[src/rtl/mips_pkg.sv]
// Shared encodings for the multicycle MIPS-subset controller: opcodes, ALU and
// PC-source selects, FSM state and decoded operation class.
package mips_pkg;

    localparam logic [5:0] OP_RTYPE = 6'b000000;
    localparam logic [5:0] OP_ORI   = 6'b001101;
    localparam logic [5:0] OP_LW    = 6'b100011;
    localparam logic [5:0] OP_SW    = 6'b101011;
    localparam logic [5:0] OP_BEQ   = 6'b000100;
    localparam logic [5:0] OP_J     = 6'b000010;

    localparam logic [5:0] FN_ADDU  = 6'b100001;
    localparam logic [5:0] FN_SUBU  = 6'b100011;

    localparam logic [1:0] ALU_ADDU = 2'b00;
    localparam logic [1:0] ALU_OR   = 2'b01;
    localparam logic [1:0] ALU_SUBU = 2'b10;

    localparam logic [1:0] PC_PLUS4  = 2'b00;
    localparam logic [1:0] PC_BRANCH = 2'b01;
    localparam logic [1:0] PC_JUMP   = 2'b10;

    typedef enum logic [2:0] {
        S_FETCH  = 3'd0,
        S_DECODE = 3'd1,
        S_EXEC   = 3'd2,
        S_MEM    = 3'd3,
        S_WB     = 3'd4,
        S_HALT   = 3'd5
    } state_t;

    typedef enum logic [2:0] {
        C_ADDU, C_SUBU, C_ORI, C_LW, C_SW, C_BEQ, C_J, C_ILLEGAL
    } op_class_t;

    // Returns {alu operation, second-source select} used from EXEC to WB.
    function automatic logic [2:0] alu_ctl(input op_class_t c);
        case (c)
            C_SUBU, C_BEQ: alu_ctl = {ALU_SUBU, 1'b0};
            C_ORI:         alu_ctl = {ALU_OR, 1'b1};
            C_LW, C_SW:    alu_ctl = {ALU_ADDU, 1'b1};
            default:       alu_ctl = {ALU_ADDU, 1'b0};
        endcase
    endfunction

endpackage

[src/rtl/ctrl_decoder.sv]
// Combinational instruction classifier: maps opcode/funct to an operation
// class and flags every unsupported encoding as illegal.
module ctrl_decoder
    import mips_pkg::*;
(
    input  logic [31:0] instr,
    output op_class_t   op_class,
    output logic        illegal
);

    logic unused_instr_bits;
    assign unused_instr_bits = ^instr[25:6];

    always_comb begin
        op_class = C_ILLEGAL;
        case (instr[31:26])
            OP_RTYPE: begin
                if (instr[5:0] == FN_ADDU)
                    op_class = C_ADDU;
                else if (instr[5:0] == FN_SUBU)
                    op_class = C_SUBU;
            end
            OP_ORI:  op_class = C_ORI;
            OP_LW:   op_class = C_LW;
            OP_SW:   op_class = C_SW;
            OP_BEQ:  op_class = C_BEQ;
            OP_J:    op_class = C_J;
            default: op_class = C_ILLEGAL;
        endcase
    end

    assign illegal = (op_class == C_ILLEGAL);

endmodule

[src/rtl/multicycle_ctrl.sv]
// Multicycle controller FSM: sequences fetch/decode/execute/memory/writeback,
// drives datapath strobes and counts retired instructions.
module multicycle_ctrl
    import mips_pkg::*;
#(
    parameter int CNT_W = 32
) (
    input  logic             clk,
    input  logic             rst_n,
    input  logic [31:0]      instr,
    output logic             imem_req,
    input  logic             imem_ack,
    output logic             dmem_req,
    output logic             dmem_we,
    input  logic             dmem_ack,
    input  logic             alu_zero,
    output logic [1:0]       select_aluPerformance,
    output logic             select_anotherAluSource,
    output logic             ir_we,
    output logic             pc_we,
    output logic [1:0]       pc_src,
    output logic             reg_we,
    output logic             reg_dst,
    output logic             mem_to_reg,
    output logic             illegal,
    output logic [2:0]       state,
    output logic [CNT_W-1:0] retired
);

    state_t           st;
    op_class_t        cls;
    op_class_t        dec_class;
    logic             dec_illegal;
    logic [1:0]       alu_sel_q;
    logic             alu_src_q;
    logic             illegal_q;
    logic [CNT_W-1:0] retired_q;
    logic             retire;

    ctrl_decoder u_decoder (
        .instr    (instr),
        .op_class (dec_class),
        .illegal  (dec_illegal)
    );

    assign retire = (st == S_DECODE && dec_class == C_J) ||
                    (st == S_EXEC && cls == C_BEQ) ||
                    (st == S_MEM && cls == C_SW && dmem_ack) ||
                    (st == S_WB);

    // ALU selects are loaded on entry to EXEC and cleared on every return to FETCH.
    always_ff @(posedge clk) begin
        if (!rst_n) begin
            st        <= S_FETCH;
            cls       <= C_ADDU;
            alu_sel_q <= 2'b00;
            alu_src_q <= 1'b0;
            illegal_q <= 1'b0;
            retired_q <= '0;
        end else begin
            case (st)
                S_FETCH: begin
                    if (imem_ack)
                        st <= S_DECODE;
                end
                S_DECODE: begin
                    cls <= dec_class;
                    if (dec_class == C_J) begin
                        st <= S_FETCH;
                    end else if (dec_illegal) begin
                        st        <= S_HALT;
                        illegal_q <= 1'b1;
                    end else begin
                        st                     <= S_EXEC;
                        {alu_sel_q, alu_src_q} <= alu_ctl(dec_class);
                    end
                end
                S_EXEC: begin
                    if (cls == C_LW || cls == C_SW) begin
                        st <= S_MEM;
                    end else if (cls == C_BEQ) begin
                        st                     <= S_FETCH;
                        {alu_sel_q, alu_src_q} <= 3'b000;
                    end else begin
                        st <= S_WB;
                    end
                end
                S_MEM: begin
                    if (dmem_ack) begin
                        if (cls == C_LW) begin
                            st <= S_WB;
                        end else begin
                            st                     <= S_FETCH;
                            {alu_sel_q, alu_src_q} <= 3'b000;
                        end
                    end
                end
                S_WB: begin
                    st                     <= S_FETCH;
                    {alu_sel_q, alu_src_q} <= 3'b000;
                end
                S_HALT: st <= S_HALT;
                default: st <= S_FETCH;
            endcase
            if (retire)
                retired_q <= retired_q + 1'b1;
        end
    end

    // Strobes are masked while reset is asserted so a pending ack has no effect.
    always_comb begin
        imem_req   = 1'b0;
        ir_we      = 1'b0;
        pc_we      = 1'b0;
        pc_src     = PC_PLUS4;
        dmem_req   = 1'b0;
        dmem_we    = 1'b0;
        reg_we     = 1'b0;
        reg_dst    = 1'b0;
        mem_to_reg = 1'b0;
        if (rst_n) begin
            case (st)
                S_FETCH: begin
                    imem_req = 1'b1;
                    if (imem_ack) begin
                        ir_we = 1'b1;
                        pc_we = 1'b1;
                    end
                end
                S_DECODE: begin
                    if (dec_class == C_J) begin
                        pc_we  = 1'b1;
                        pc_src = PC_JUMP;
                    end
                end
                S_EXEC: begin
                    if (cls == C_BEQ && alu_zero) begin
                        pc_we  = 1'b1;
                        pc_src = PC_BRANCH;
                    end
                end
                S_MEM: begin
                    dmem_req = 1'b1;
                    dmem_we  = (cls == C_SW);
                end
                S_WB: begin
                    reg_we     = 1'b1;
                    reg_dst    = (cls == C_ADDU || cls == C_SUBU);
                    mem_to_reg = (cls == C_LW);
                end
                default: ;
            endcase
        end
    end

    assign select_aluPerformance   = alu_sel_q;
    assign select_anotherAluSource = alu_src_q;
    assign illegal                 = illegal_q;
    assign state                   = st;
    assign retired                 = retired_q;

endmodule

[config.mk]
export PLATFORM = ihp-sg13g2
export DESIGN_NAME = multicycle_ctrl
export DESIGN_NICKNAME = d
export VERILOG_FILES = /design/src/rtl/mips_pkg.sv /design/src/rtl/ctrl_decoder.sv /design/src/rtl/multicycle_ctrl.sv
export SDC_FILE = /design/constraint.sdc
export NUM_CORES = 1
export LEC_CHECK = 0
export ABC_AREA = 1
export ABC_CLOCK_PERIOD_IN_PS = 7380
export BUFFER_PORTS_ARGS = -buffer_cell sg13g2_buf_2
export CAP_MARGIN = 20
export CORE_UTILIZATION = 57
export DETAILED_ROUTE_END_ITERATION = 8
export GPL_TIMING_DRIVEN = 0
export PLACE_DENSITY = 0.88
export SLEW_MARGIN = 0
export SYNTH_ARGS = -nofsm -noshare
export SYNTH_HDL_FRONTEND = slang
export SYNTH_HIERARCHICAL = 1
export SYNTH_SLANG_ARGS = --single-unit
export TNS_END_PERCENT = 50
[constraint.sdc]
create_clock -name clk -period 7.38 [get_ports clk]
set_input_delay 0.738 -clock clk [delete_from_list [all_inputs] [get_ports clk]]
set_output_delay 0.738 -clock clk [all_outputs]
set_load 0.02 [all_outputs]
; ---- Word level (Yosys, flattened, before mapping)
; Index checks and enable logic that the tools add are counted.
; W data, S select, Z words.
[classes]
addsub = 1
n_mul = 0
div = 0
n_lt_le_gt_ge = 0
eq_ne = 30
shifts = 0
mux = 49
n_bitwise = 1
n_reduce_logical = 19
[ops]
columns = op, n
row1 = $add A32 B1 Y32 const B, 1
row2 = $mux W3, 9
row3 = $mux W1, 25
row4 = $eq A3 B3 Y1 const B, 8
row5 = $eq A6 B6 Y1 const B, 4
row6 = $pmux W3 S6, 1
row7 = $mux W2, 8
row8 = $eq A3 B2 Y1 const B, 5
row9 = $pmux W3 S5, 1
row10 = $ne A2 B2 Y1 const B, 6
row11 = $eq A3 B1 Y1 const B, 3
row12 = $pmux W3 S3, 1
row13 = $pmux W2 S4, 1
row14 = $reduce_and A7 Y1, 1
row15 = $eq A6 B2 Y1 const B, 1
row16 = $eq A6 B3 Y1 const B, 1
row17 = $eq A6 B4 Y1 const B, 1
row18 = $logic_not A3 Y1, 2
row19 = $logic_not A6 Y1, 1
row20 = $logic_and A1 B1 Y1, 5
row21 = $logic_or A1 B1 Y1, 5
row22 = $pmux W1 S4, 1
row23 = $pmux W2 S2, 1
row24 = $reduce_bool A4 Y1, 1
row25 = 6 further kinds, 7
[word_totals]
regBits = 42
latch_bits = 0
ramBits = 0
rom_bits = 0
input_bits = 37
output_inout_bits = 49
word_cells = 106
memories = 0

; ---- Depth between registers and ports, before layout
; Gate-level depths: netlist of the first run.
[depth]
ltp_word = 10
ltp_mapped = 28
ltp_nobuf = 28

; ---- Hierarchy
; Netlist of the first run, hierarchy kept.
[modules_own_cells]
columns = module, n_inst, cells_per_inst, area_each_um2, seq_area_each_um2
row1 = multicycle_ctrl, 1, 283, 4075.1, 2057.5
row2 = ctrl_decoder, 1, 44, 415.5, 0.0

; ---- Worst setup path after synthesis of the first run
; No wires, ideal clock.
[synth_timing]
kind = input -> register
startpoint = input port instr[30]
endpoint = register retired_q[31] (netlist: retired[31])
setup_time_ns = 0.120
t_arrival_ns = 2.867
required_ns = 7.260
path_slack_ns = 4.394
stages = 23
n_path_buf = 0
path_cell_list = inv_2 > nand2_2 > nor2b_1 > nand2_2 > nand2_2 > o21ai_1 > nand2_1 > nor2_1 > nand2_2 > nand2_2 > nor2_2 > nor3_2 > nand4_1 > nor3_2 > nand4_1 > nor3_2 > nand4_1 > nor3_2 > nand4_1 > nor3_2 > nand2_2 > nand2b_2 > nor2b_2
[synth_via]
elab_chain_cells = 7
word_cells_on_any_way = 12
cone_classes = eq/ne (6) / mux (1) / reduce/logical (5)
[synth_lines]
columns = item, line
row1 = start: declaration, multicycle_ctrl.sv:10  ; input logic [31:0] instr,
row2 = $eq A6 B2 Y1 (tied with other cells), ctrl_decoder.sv:16  ; case (instr[31:26])
row3 = $pmux W3 S6 (*), ctrl_decoder.sv:16
row4 = net dec_class[2], multicycle_ctrl.sv:32  ; op_class_t dec_class;
row5 = $eq A3 B3 Y1 (*), multicycle_ctrl.sv:46  ; assign retire = (st == S_DECODE && dec_class == C_J) ||
row6 = $logic_and A1 B1 Y1 (*), multicycle_ctrl.sv:46
row7 = $logic_or A1 B1 Y1 (*), multicycle_ctrl.sv:46
row8 = $logic_or A1 B1 Y1 (*), multicycle_ctrl.sv:47  ; (st == S_EXEC && cls == C_BEQ) ||
row9 = $logic_or A1 B1 Y1 (*), multicycle_ctrl.sv:48  ; (st == S_MEM && cls == C_SW && dmem_ack) ||
row10 = end signal: assignment, multicycle_ctrl.sv:106  ; retired_q <= retired_q + 1'b1;
row11 = end: declaration, multicycle_ctrl.sv:37  ; logic [CNT_W-1:0] retired_q;
; The timed path passes the listed nets; every way through them passes the cells marked *.
; A chain may end at the register's enable or synchronous reset.

; ---- Worst setup path after layout of the first run
; Same ends and word-level chain as after synthesis.

==> metrics.md, run 1 <==
| Metric | Value |
|---|---|
| Status | finished, final reports clean |
| Maximum root-to-sink buffer count | 2 |
| Synthesis-stage register bit count | 42 |
| Routed len/inst | 19.3 um |
| Pint | 0.384 mW |
| Root buf cell | buf_4 |
| Total wire length | 8710 um |
| Worst path arrival time | 3.38 ns |
| Switching Fraction | 0.193 |
| Die ar. | 15300 um^2 |
| CP startpoint kind | input pin |
| Primary FF master, synth | dfrbpq_1 |
| Commonest non-fill, non-tap cell in the layout | buf_2 |
| Overall routing resource usage | 0.0801 |
| Cell Rows | 23 |
| NumNets Final | 485 |
| Grt ovf | 0 |
| Sum Neg Setup Slack | 0 ns |
| YS warnings | 4 |
| Max-fanout violation count | 0 |
| Worst slew margin | 0.901 |
| VDD IR max | 0.657 mV |
| Sequential power share | 0.680 |
| Crit Path Max Fanout | 5 |
| Reg2Reg Launch Point | state[2] |
| Fin crit share | 0.444 |
| Drt pass-1 iters | 4 |
| DR iter-0 viols | 140 |
| Clock sink count | 42 |
| Post-CTS Resized | 0 |
| Final Setup Violations | 0 |
| Worst Max-Slew Pin Slew | 0.248 ns |
| Cell Area, Synth | 4490 um^2 |
| Area delta synth->final | 24.0% |
| Num CTS Buffers | 9 |
| Antenna diode count | 0 |
| Area contributors post-synth | dfrbpq_1, nor2_1, nor3_1 |
| Fmax | 305 MHz |
| Drt via density | 5.20 |
| Worst setup path end | retired[31] |
| Via count | 2351 |
| Final GP Congestion | 0.527 |
| Core Area | 7680 um^2 |
| Share of layout cells above drive strength 1 | 0.274 |
| Vias in the first global route | 2317 |
| Worst skew pair latency | 0.23 ns |
| R2R Path End | retired[31] |
| Hold buffers post-CTS | 0 |
| Post-DP Area | 5410 um^2 |
| Port Buffers | 65 |
| Initial antenna violation count | 0 |
| Comb pwr share | 0.105 |
| Clock share of power | 0.215 |
| Worst R2R Path Depth | 18 |
| Leading area contributor after synthesis | dfrbpq_1 |
| Sequential fraction of the synthesis area | 0.458 |
| Largest net degree at the start of global routing | 9 |
| Net Sw Power | 0.0917 mW |
| Cell area power density | 85.4 nW/um^2 |
| IO Pins | 86 |
| WS Path Type | in -> reg |
| Unrepaired setup endpoints after global routing | false |
| Top cell type's share of synthesized area | 0.458 |
| Fin crit period | 3.28 ns |
| Detailed-placement wirelength estimate | 7150 um |
| Detail Route Antenna Nets | 0 |
| Critical path required time | 7.49 ns |
| MaxCap Viol Count | 0 |
| Design area | 5570 um^2 |
| Synth cell types | 25 |
| Final Max Slew Viols | 0 |
| Initial Util | 0.585 |
| Die X | 124 um |
| Hold Crit Class | reg -> reg |
| Die Y | 124 um |
| Pleak | 156 nW |
| Clock Skew | 0.00607 ns |
| Register-to-register setup slack | 4.85 ns |
| Clock transition at path regs | 0.05 ns |
| First-pass GRT wire length | 14100 um |
| Setup bufs post-CTS | 0 |
| Most frequent cells in the layout | buf_2, nor2_1, inv_1, dfrbpq_1, tiehi |
| Synth Area per Inst | 13.7 um^2 |
| CTS tree | done |
| DRC viols | 0 |
| Critical Path End Type | register |
| Tap cells | 0 |
| H-tree depth | 3 |
| Hold Fails Final Rpt | 0 |
| Syn Inst Count | 327 |
| Critical path origin | instr[30] |
## cell families after synthesis
| family | Yosys count | share of synthesized area |
|---|---|---|
| AOI/OAI and AO/OA | 21 | 0.0432 |
| buffers and inverters | 61 | 0.0796 |
| DFF | 42 | 0.458 |
| other | 1 | 0.00162 |
| and+or+nand+nor | 202 | 0.417 |
## routing by layer
metal / track usage / wire length [um]
Metal5: 0 / 21
Metal4: 0.000923 / 386
Metal3: 0.111 / 3450
Metal2: 0.223 / 4860
## metrics by stage
stage	total power [mW]	instances	setup WS, ns	utilization	hold slack (ns)
after global routing	0.494	452	3.80	0.725	0.337
after global placement	0.376	433	3.96	0.700	0.286
final	0.476	452	4.10	0.725	0.307
after CTS	0.478	452	4.14	0.725	0.305
after floorplan	0.360	368	4.39	-	0.304
after detailed placement	0.377	437	3.91	0.704	0.291
## registers in the layout, indices dropped and copies added (netlist names)
| signal | count |
|---|---|
| retired | 32 |
| select_anotherAluSource | 1 |
| cls | 3 |
| select_aluPerformance | 2 |
| state | 3 |
| illegal | 1 |
## power by group through the flow
stage                     Combinational [mW]  Sequential [mW]  Clock, mW
final                                 0.0501            0.323      0.102
after global routing                  0.0568            0.324      0.113
after CTS                             0.0500            0.323      0.104
after detailed placement              0.0497            0.328          0
after global placement                0.0482            0.327          0
after floorplan                       0.0295            0.330          0
## worst min path at each step
stage / start / endpoint / slack, ns / cells past startpoint
after floorplan: cls[2] / cls[2] / 0.30 / 2
after CTS: illegal / illegal / 0.30 / 2
after detailed placement: illegal / illegal / 0.29 / 2
after global routing: illegal / illegal / 0.34 / 2
final: illegal / illegal / 0.31 / 2
after global placement: illegal / illegal / 0.29 / 2
## cell usage after synthesis (2+ instances only)
| library cell | count |
|---|---|
| nor4_1 | 3 |
| dfrbpq_1 | 42 |
| o21ai_1 | 11 |
| nor2b_1 | 4 |
| nor2_1 | 58 |
| nand2_1 | 25 |
| nor2b_2 | 4 |
| a21oi_1 | 9 |
| inv_1 | 51 |
| inv_4 | 2 |
| buf_1 | 4 |
| nor3_1 | 39 |
| nand4_1 | 7 |
| inv_2 | 4 |
| nand3_1 | 12 |
| and2_1 | 3 |
| and3_1 | 2 |
| nand2_2 | 20 |
| nor2_2 | 7 |
| nand3b_1 | 3 |
| nor3_2 | 12 |
| nand2b_1 | 2 |
## critical path: stages
cell	delay, ns
buf_2	0.08
inv_2	0.03
nand2_2	0.03
nor2b_1	0.04
nand2_2	0.05
nand2_2	0.05
o21ai_1	0.22
nand2_1	0.12
nor2_1	0.14
nand2_2	0.11
nand2_2	0.06
nor2_2	0.06
nor3_2	0.11
nand4_1	0.15
nor3_2	0.13
nand4_1	0.16
nor3_2	0.15
nand4_1	0.22
nor3_2	0.16
nand4_1	0.18
nor3_2	0.17
nand2_2	0.09
nand2b_2	0.03
nor2b_2	0.09
## layout make-up
type / count / area, um^2
repair buffers: 69 / 619
clock inverters: 6 / 32.7
tie cells: 42 / 305
inverters: 57 / 328
clock buffers: 9 / 131
plain buffers: 4 / 29.0
fillers: 383 / 2110
multi-input cells: 223 / 2070
flip-flops and latches: 42 / 2060
Note: power is estimated with default switching activity, not from simulation.
==> run 2, diff against run 1 <==
Settings changed: ABC_CLOCK_PERIOD_IN_PS 7380 to 3100, CORE_UTILIZATION 57 to 53, PLACE_DENSITY 0.88 to 0.83.
Clock period 7.38 ns to 3.1 ns, I/O delays scaled along.
==> run 2 against run 1 <==
Effect of this change: cell count is 1.1% higher; setup slack worse by 3.8 ns; sequential power is 140% higher; register-to-register slack worse by 4.3 ns; global-route usage is 0.24 points lower; total power is 140% higher; critical path depth stayed put; clock power is 140% higher; wire length is 2.4% higher; hold slack worse by 0.047 ns; non-clock buffer count is 5 higher; sequential cell count stayed put; largest power group unchanged.
==> metrics.md, run 2 (synthesized netlist as in run 1, its figures left out) <==
| Metric | Value |
|---|---|
| Status | finished, final reports clean |
| GR Layer Usage Metal2 | 0.207 |
| Hold Crit Class | in -> reg |
| Num CTS Buffers | 9 |
| Routed len/inst | 19.5 um |
| WS Path Type | in -> reg |
| Clock share of power | 0.215 |
| Switching Fraction | 0.194 |
| VDD IR max | 1.89 mV |
| Crit Path Max Fanout | 5 |
| Net Sw Power | 0.219 mW |
| Worst R2R Path Depth | 18 |
| H-tree depth | 3 |
| CP startpoint kind | input pin |
| Hold Path Depth | 3 |
| Fin crit share | 0.914 |
| Tot Pwr | 1.13 mW |
| Max-fanout violation count | 0 |
| Final Max Slew Viols | 0 |
| Port Buffers | 65 |
| Hold buffers post-CTS | 0 |
| Fmax | 353 MHz |
| Worst Max-Slew Pin Slew | 0.231 ns |
| Drt pass-1 iters | 4 |
| Tap cells | 0 |
| Worst path most repeated cell | nand2_2 |
| DR iter-0 viols | 140 |
| Die ar. | 16100 um^2 |
| Hold Fails Final Rpt | 0 |
| Worst Hold End | retired[19] |
| Comb pwr share | 0.106 |
| Reg area | 2060 um^2 |
| Detailed-placement wirelength estimate | 7200 um |
| Pleak | 170 nW |
| Area delta synth->final | 25.1% |
| CP Cell Sequence | buf_2 > inv_2 > nand2_2 > nor2b_1 > nand2_2 > nand2_2 > o21ai_1 > nand2_1 > nor2_2 > nand2_2 > nand2_2 > nor2_2 > nor3_2 > nand4_1 > nor3_2 > nand4_1 > nor3_2 > nand4_1 > nor3_2 > nand4_1 > nor3_2 > nand2_2 > nand2b_2 > nor2b_2 |
| Detail Route Antenna Nets | 0 |
| Worst slew margin | 0.908 |
| Critical path required time | 3.21 ns |
| Grt ovf | 0 |
| Area of the multi-input gates | 2080 um^2 |
| MaxCap Viol Count | 0 |
| Max reg flops | 32 |
| Maximum root-to-sink buffer count | 2 |
| IO Pins | 86 |
| Design area | 5620 um^2 |
| DRC viols | 0 |
| Placed Instances | 437 |
| Fin crit period | 2.83 ns |
| GR Layer Usage Metal3 | 0.113 |
| Largest net degree at the start of global routing | 9 |
| Drt via density | 5.13 |
| Sequential power share | 0.679 |
| Reg2Reg Launch Point | state[2] |
| Initial Util | 0.563 |
| Final core occ | 0.705 |
| Unrepaired setup endpoints after global routing | false |
| Cell Rows | 23 |
| Slowest cell on the critical path | nand4_1 |
| Initial antenna violation count | 0 |
| GR Layer Usage Metal4 | 0.00206 |
| Cell area power density | 202 nW/um^2 |
| R2R Path End | retired[31] |
| Clock Skew | 0.00553 ns |
| Routed Metal4 length | 338 um |
| Register-to-register setup slack | 0.58 ns |
| Clock sink count | 42 |
| Antenna diode count | 0 |
| Gr busiest metal | Metal2 |
| Worst path arrival time | 2.94 ns |
| Worst skew pair latency | 0.23 ns |
| CP max stage delay | 0.23 ns |
| Final GP Congestion | 0.505 |
| Die X | 127 um |
| Overall routing resource usage | 0.0777 |
| CTS tree | done |
| Critical Path End Type | register |
| Root buf cell | buf_4 |
| Most frequent cells in the layout | buf_2, inv_1, nor2_1, dfrbpq_1, tiehi |
| Core Area | 7970 um^2 |
| Clock transition at path regs | 0.04 ns |
| Post-DP Area | 5410 um^2 |
| First-pass GRT wire length | 14200 um |
| Pint | 0.914 mW |
| Metal2 WL | 4970 um |
| Non-filler instance count after layout | 457 |
| NumNets Final | 490 |
| Fillers | 413 |
| Vias in the first global route | 2341 |
| Metal3 routed wirelength | 3610 um |
| Commonest non-fill, non-tap cell in the layout | buf_2 |
| Via count | 2344 |
| Final Setup Violations | 0 |
| Die Y | 127 um |
| Total wire length | 8920 um |
| Worst Min Path Start | rst_n |
| Share of layout cells above drive strength 1 | 0.276 |
run 2: repair_timing:
item	4_1_cts	5_1_grt
gates resized for setup	0	2
endpoints found under the setup margin	0	6
endpoints found under the hold margin	0	0
setup buffers	0	5
run 2: layout make-up:
| type | instances | share of cell area |
|---|---|---|
| multi-input cells | 223 | 0.370 |
| flip-flops and latches | 42 | 0.366 |
| repair buffers | 74 | 0.117 |
| inverters | 57 | 0.0585 |
| tie cells | 42 | 0.0543 |
| clock buffers | 9 | 0.0233 |
| clock inverters | 6 | 0.00581 |
| plain buffers | 4 | 0.00517 |
run 2: worst max-delay path: cells and delay by family:
family	cells	cell delay (ns)
compound gates	1	0.21
buf+inv	2	0.11
simple gates	21	2.31
run 2: power by group through the flow:
| stage | clock network (mW) | registers [mW] | logic (mW) |
|---|---|---|---|
| after floorplan | 0 | 0.786 | 0.0703 |
| after global placement | 0 | 0.779 | 0.116 |
| after detailed placement | 0 | 0.780 | 0.119 |
| after CTS | 0.253 | 0.770 | 0.120 |
| after global routing | 0.275 | 0.771 | 0.135 |
| final | 0.243 | 0.770 | 0.120 |
run 2: metrics by stage:
step / setup slack (ns) / TNS [ns] / hold WS [ns]
final: 0.267 / 0 / 0.260
after global routing: 0.00110 / 0 / 0.243
after CTS: 0.139 / 0 / 0.252
after detailed placement: -0.0890 / -0.163 / 0.292
after global placement: 0.0891 / 0 / 0.286
after floorplan: 0.542 / 0 / 0.304
run 2: how the worst max path moves through the flow:
| stage | start | end | slack, ns |
|---|---|---|---|
| global placement | instr[30] | retired[31] | 0.09 |
| global route | instr[30] | retired[29] | 0.001 |
| floorplan | instr[30] | retired[31] | 0.54 |
| finish | instr[30] | retired[31] | 0.27 |
| detailed placement | instr[30] | retired[29] | -0.09 |
| CTS | instr[30] | retired[29] | 0.14 |
run 2: metal layers:
metal,vias to the layer above,share of wire
Metal5,-,0
Metal4,0,0.038
Metal3,70,0.40
Metal2,983,0.56
Metal1,1291,-
==> run 3, diff against run 2 <==
--- a/config.mk
+++ b/config.mk
@@ -7,3 +7,2 @@
 export LEC_CHECK = 0
-export ABC_AREA = 1
 export ABC_CLOCK_PERIOD_IN_PS = 3100
@@ -11,6 +10,6 @@
 export CAP_MARGIN = 20
-export CORE_UTILIZATION = 53
+export CORE_UTILIZATION = 54
 export DETAILED_ROUTE_END_ITERATION = 8
 export GPL_TIMING_DRIVEN = 0
-export PLACE_DENSITY = 0.83
+export PLACE_DENSITY = 0.82
 export SLEW_MARGIN = 0
--- a/constraint.sdc
+++ b/constraint.sdc
@@ -3,2 +3,2 @@
 set_output_delay 0.31 -clock clk [all_outputs]
-set_load 0.02 [all_outputs]
+set_load 0.01 [all_outputs]
==> run 3 against run 2 <==
Effect of this change: combinational power is 93% higher; sequential share of layout area shrank 3.1 points; synthesized area rose by 11%; highest routed layer unchanged.
==> metrics.md, run 3 <==
| Metric | Value |
|---|---|
| Clock sink count | 42 |
| Final Max Slew Viols | 0 |
| VDD IR max | 1.39 mV |
| Most frequent cell after synthesis | dfrbpq_1 |
| Commonest non-fill, non-tap cell in the layout | buf_2 |
| Status | finished, final reports clean |
| Synth cell types | 33 |
| CP startpoint kind | input pin |
| Maximum root-to-sink buffer count | 2 |
| Design area | 6130 um^2 |
| Critical Path End Type | register |
| First-pass GRT wire length | 17500 um |
| Vias in the first global route | 2842 |
| Switching Fraction | 0.235 |
| Fin crit period | 2.21 ns |
| Hold Crit Class | reg -> reg |
| Port Buffers | 65 |
| Core Area | 9030 um^2 |
| Pleak | 207 nW |
| Net Sw Power | 0.295 mW |
| MaxCap Viol Count | 0 |
| WP buf/inv | 6 |
| Sequential fraction of the synthesis area | 0.414 |
| Syn Inst Count | 339 |
| Sum Neg Setup Slack | 0 ns |
| Worst skew pair latency | 0.23 ns |
| Antenna diode count | 0 |
| Worst slew margin | 0.849 |
| Cell Rows | 25 |
| Most frequent cells in the layout | buf_2, dfrbpq_1, tiehi, o21ai_1, a21oi_1 |
| Fin crit share | 0.711 |
| Synth Area per Inst | 14.7 um^2 |
| Worst path most repeated cell | buf_1 |
| Via count | 2838 |
| YS warnings | 4 |
| Die Y | 131 um |
| IO Pins | 86 |
| Worst path arrival time | 2.30 ns |
| DRC viols | 0 |
| DR iter-0 viols | 194 |
| Routed len/inst | 23.0 um |
| Die ar. | 17100 um^2 |
| Sequential power share | 0.621 |
| Primary FF master, synth | dfrbpq_1 |
| Grt ovf | 0 |
| Synth top cells by count | dfrbpq_1, o21ai_1, a21oi_1 |
| Share of layout cells above drive strength 1 | 0.179 |
| Detailed-placement wirelength estimate | 8710 um |
| Max-fanout violation count | 0 |
| Pint | 0.961 mW |
| Leading area contributor after synthesis | dfrbpq_1 |
| Hold Fails Final Rpt | 0 |
| Hold buffers post-CTS | 0 |
| Setup bufs post-CTS | 0 |
| Clock Skew | 0.00772 ns |
| Final Setup Violations | 0 |
| CTS tree | done |
| Cell area power density | 205 nW/um^2 |
| Tap cells | 0 |
| Critical path required time | 3.19 ns |
| Unrepaired setup endpoints after global routing | false |
| CP max stage delay | 0.18 ns |
| CP Cell Sequence | buf_2 > nor4_2 > and2_1 > nor2b_1 > a21o_2 > nand2_1 > and3_1 > a221oi_1 > buf_1 > buf_4 > buf_1 > buf_2 > buf_1 > o21ai_1 > a21oi_1 |
| Initial antenna violation count | 0 |
| Initial Util | 0.550 |
| Clock share of power | 0.194 |
| Clock transition at path regs | 0.05 ns |
| Largest net degree at the start of global routing | 9 |
| Synthesis-stage register bit count | 42 |
| Largest delay contributor family on the critical path | buffers and inverters |
| Cell Area, Synth | 4970 um^2 |
| Max reg flops | 32 |
| Drt pass-1 iters | 4 |
| Detail Route Antenna Nets | 0 |
| Overall routing resource usage | 0.0872 |
| Die X | 131 um |
| Total wire length | 11000 um |
| Area delta synth->final | 23.5% |
| Fmax | 453 MHz |
| Area contributors post-synth | dfrbpq_1, o21ai_1, or3_1 |
| Num CTS Buffers | 9 |
| Top cell type's share of synthesized area | 0.414 |
| Drt via density | 5.96 |
| H-tree depth | 3 |
| Comb pwr share | 0.185 |
| Root buf cell | buf_4 |
| NumNets Final | 509 |
| Slowest cell on the critical path | nor4_2 |
| Crit Path Max Fanout | 8 |
| WS Path Type | in -> reg |
| Post-CTS Resized | 0 |
| Post-DP Area | 5970 um^2 |
| Final GP Congestion | 0.500 |
| Worst Max-Slew Pin Slew | 0.378 ns |
==> run 3: cells by family (layout without fill, tap and decap cells) <==
logic type / after synthesis / count (layout) / synth area share
flops: 42 / 42 / 0.414
mux: 7 / 7 / 0.0256
other cells: 1 / 42 / 0.00146
buf+inv: 36 / 132 / 0.0486
xor+xnor: 1 / 1 / 0.00292
compound gates: 88 / 88 / 0.168
simple gates: 164 / 164 / 0.339
==> run 3: final cells by class <==
type	instances	area, um^2
Inverter	17	92.5
Buffer	19	149
Multi-Input combinational cell	260	2660
Clock inverter	6	32.7
Sequential cell	42	2060
Tie cell	42	305
Fill cell	472	2890
Clock buffer	9	131
Timing Repair Buffer	81	706
==> run 3: worst reg2reg max path, delay by kind of cell, from the launching register on <==
| family | cells | stage delay (ns) |
|---|---|---|
| buffers and inverters | 5 | 0.77 |
| AO/OA/AOI/OAI | 3 | 0.36 |
| AND/OR/NAND/NOR | 2 | 0.28 |
| flip-flops | 1 | 0.27 |
==> run 3: final timing paths <==
path / cells after the start / to / slack [ns] / from
setup / recovery: 15 / retired[16] / 0.89 / instr[29]
hold / removal: 2 / illegal / 0.29 / illegal
setup reg to reg: 10 / retired[16] / 1.31 / state[1]
hold reg to reg: 2 / illegal / 0.29 / illegal
==> run 3: power by group through the flow <==
stage | clock (mW) | sequential (mW) | combinational [mW]
final | 0.244 | 0.781 | 0.232
after global routing | 0.267 | 0.782 | 0.256
after CTS | 0.249 | 0.780 | 0.228
after detailed placement | 0 | 0.790 | 0.227
after global placement | 0 | 0.790 | 0.210
after floorplan | 0 | 0.788 | 0.144
==> run 3: metrics by stage <==
stage	hold WS [ns]	worst slack [ns]	instances	power (mW)	util
5_1_grt	0.316	0.775	476	1.31	0.680
6_report	0.291	0.895	476	1.26	0.680
3_3_place_gp	0.286	1.07	445	1.00	0.649
4_1_cts	0.291	0.943	476	1.26	0.680
3_5_place_dp	0.276	0.706	461	1.02	0.662
2_1_floorplan	0.287	1.35	380	0.932	-
==> run 3: routing by layer <==
layer	vias up	part of all wire	global-route usage	wire (um)
Metal5	-	0	0	0
Metal4	0	0.025	0	274
Metal3	72	0.43	0.130	4690
Metal2	1277	0.55	0.232	5990
Metal1	1489	-	-	-
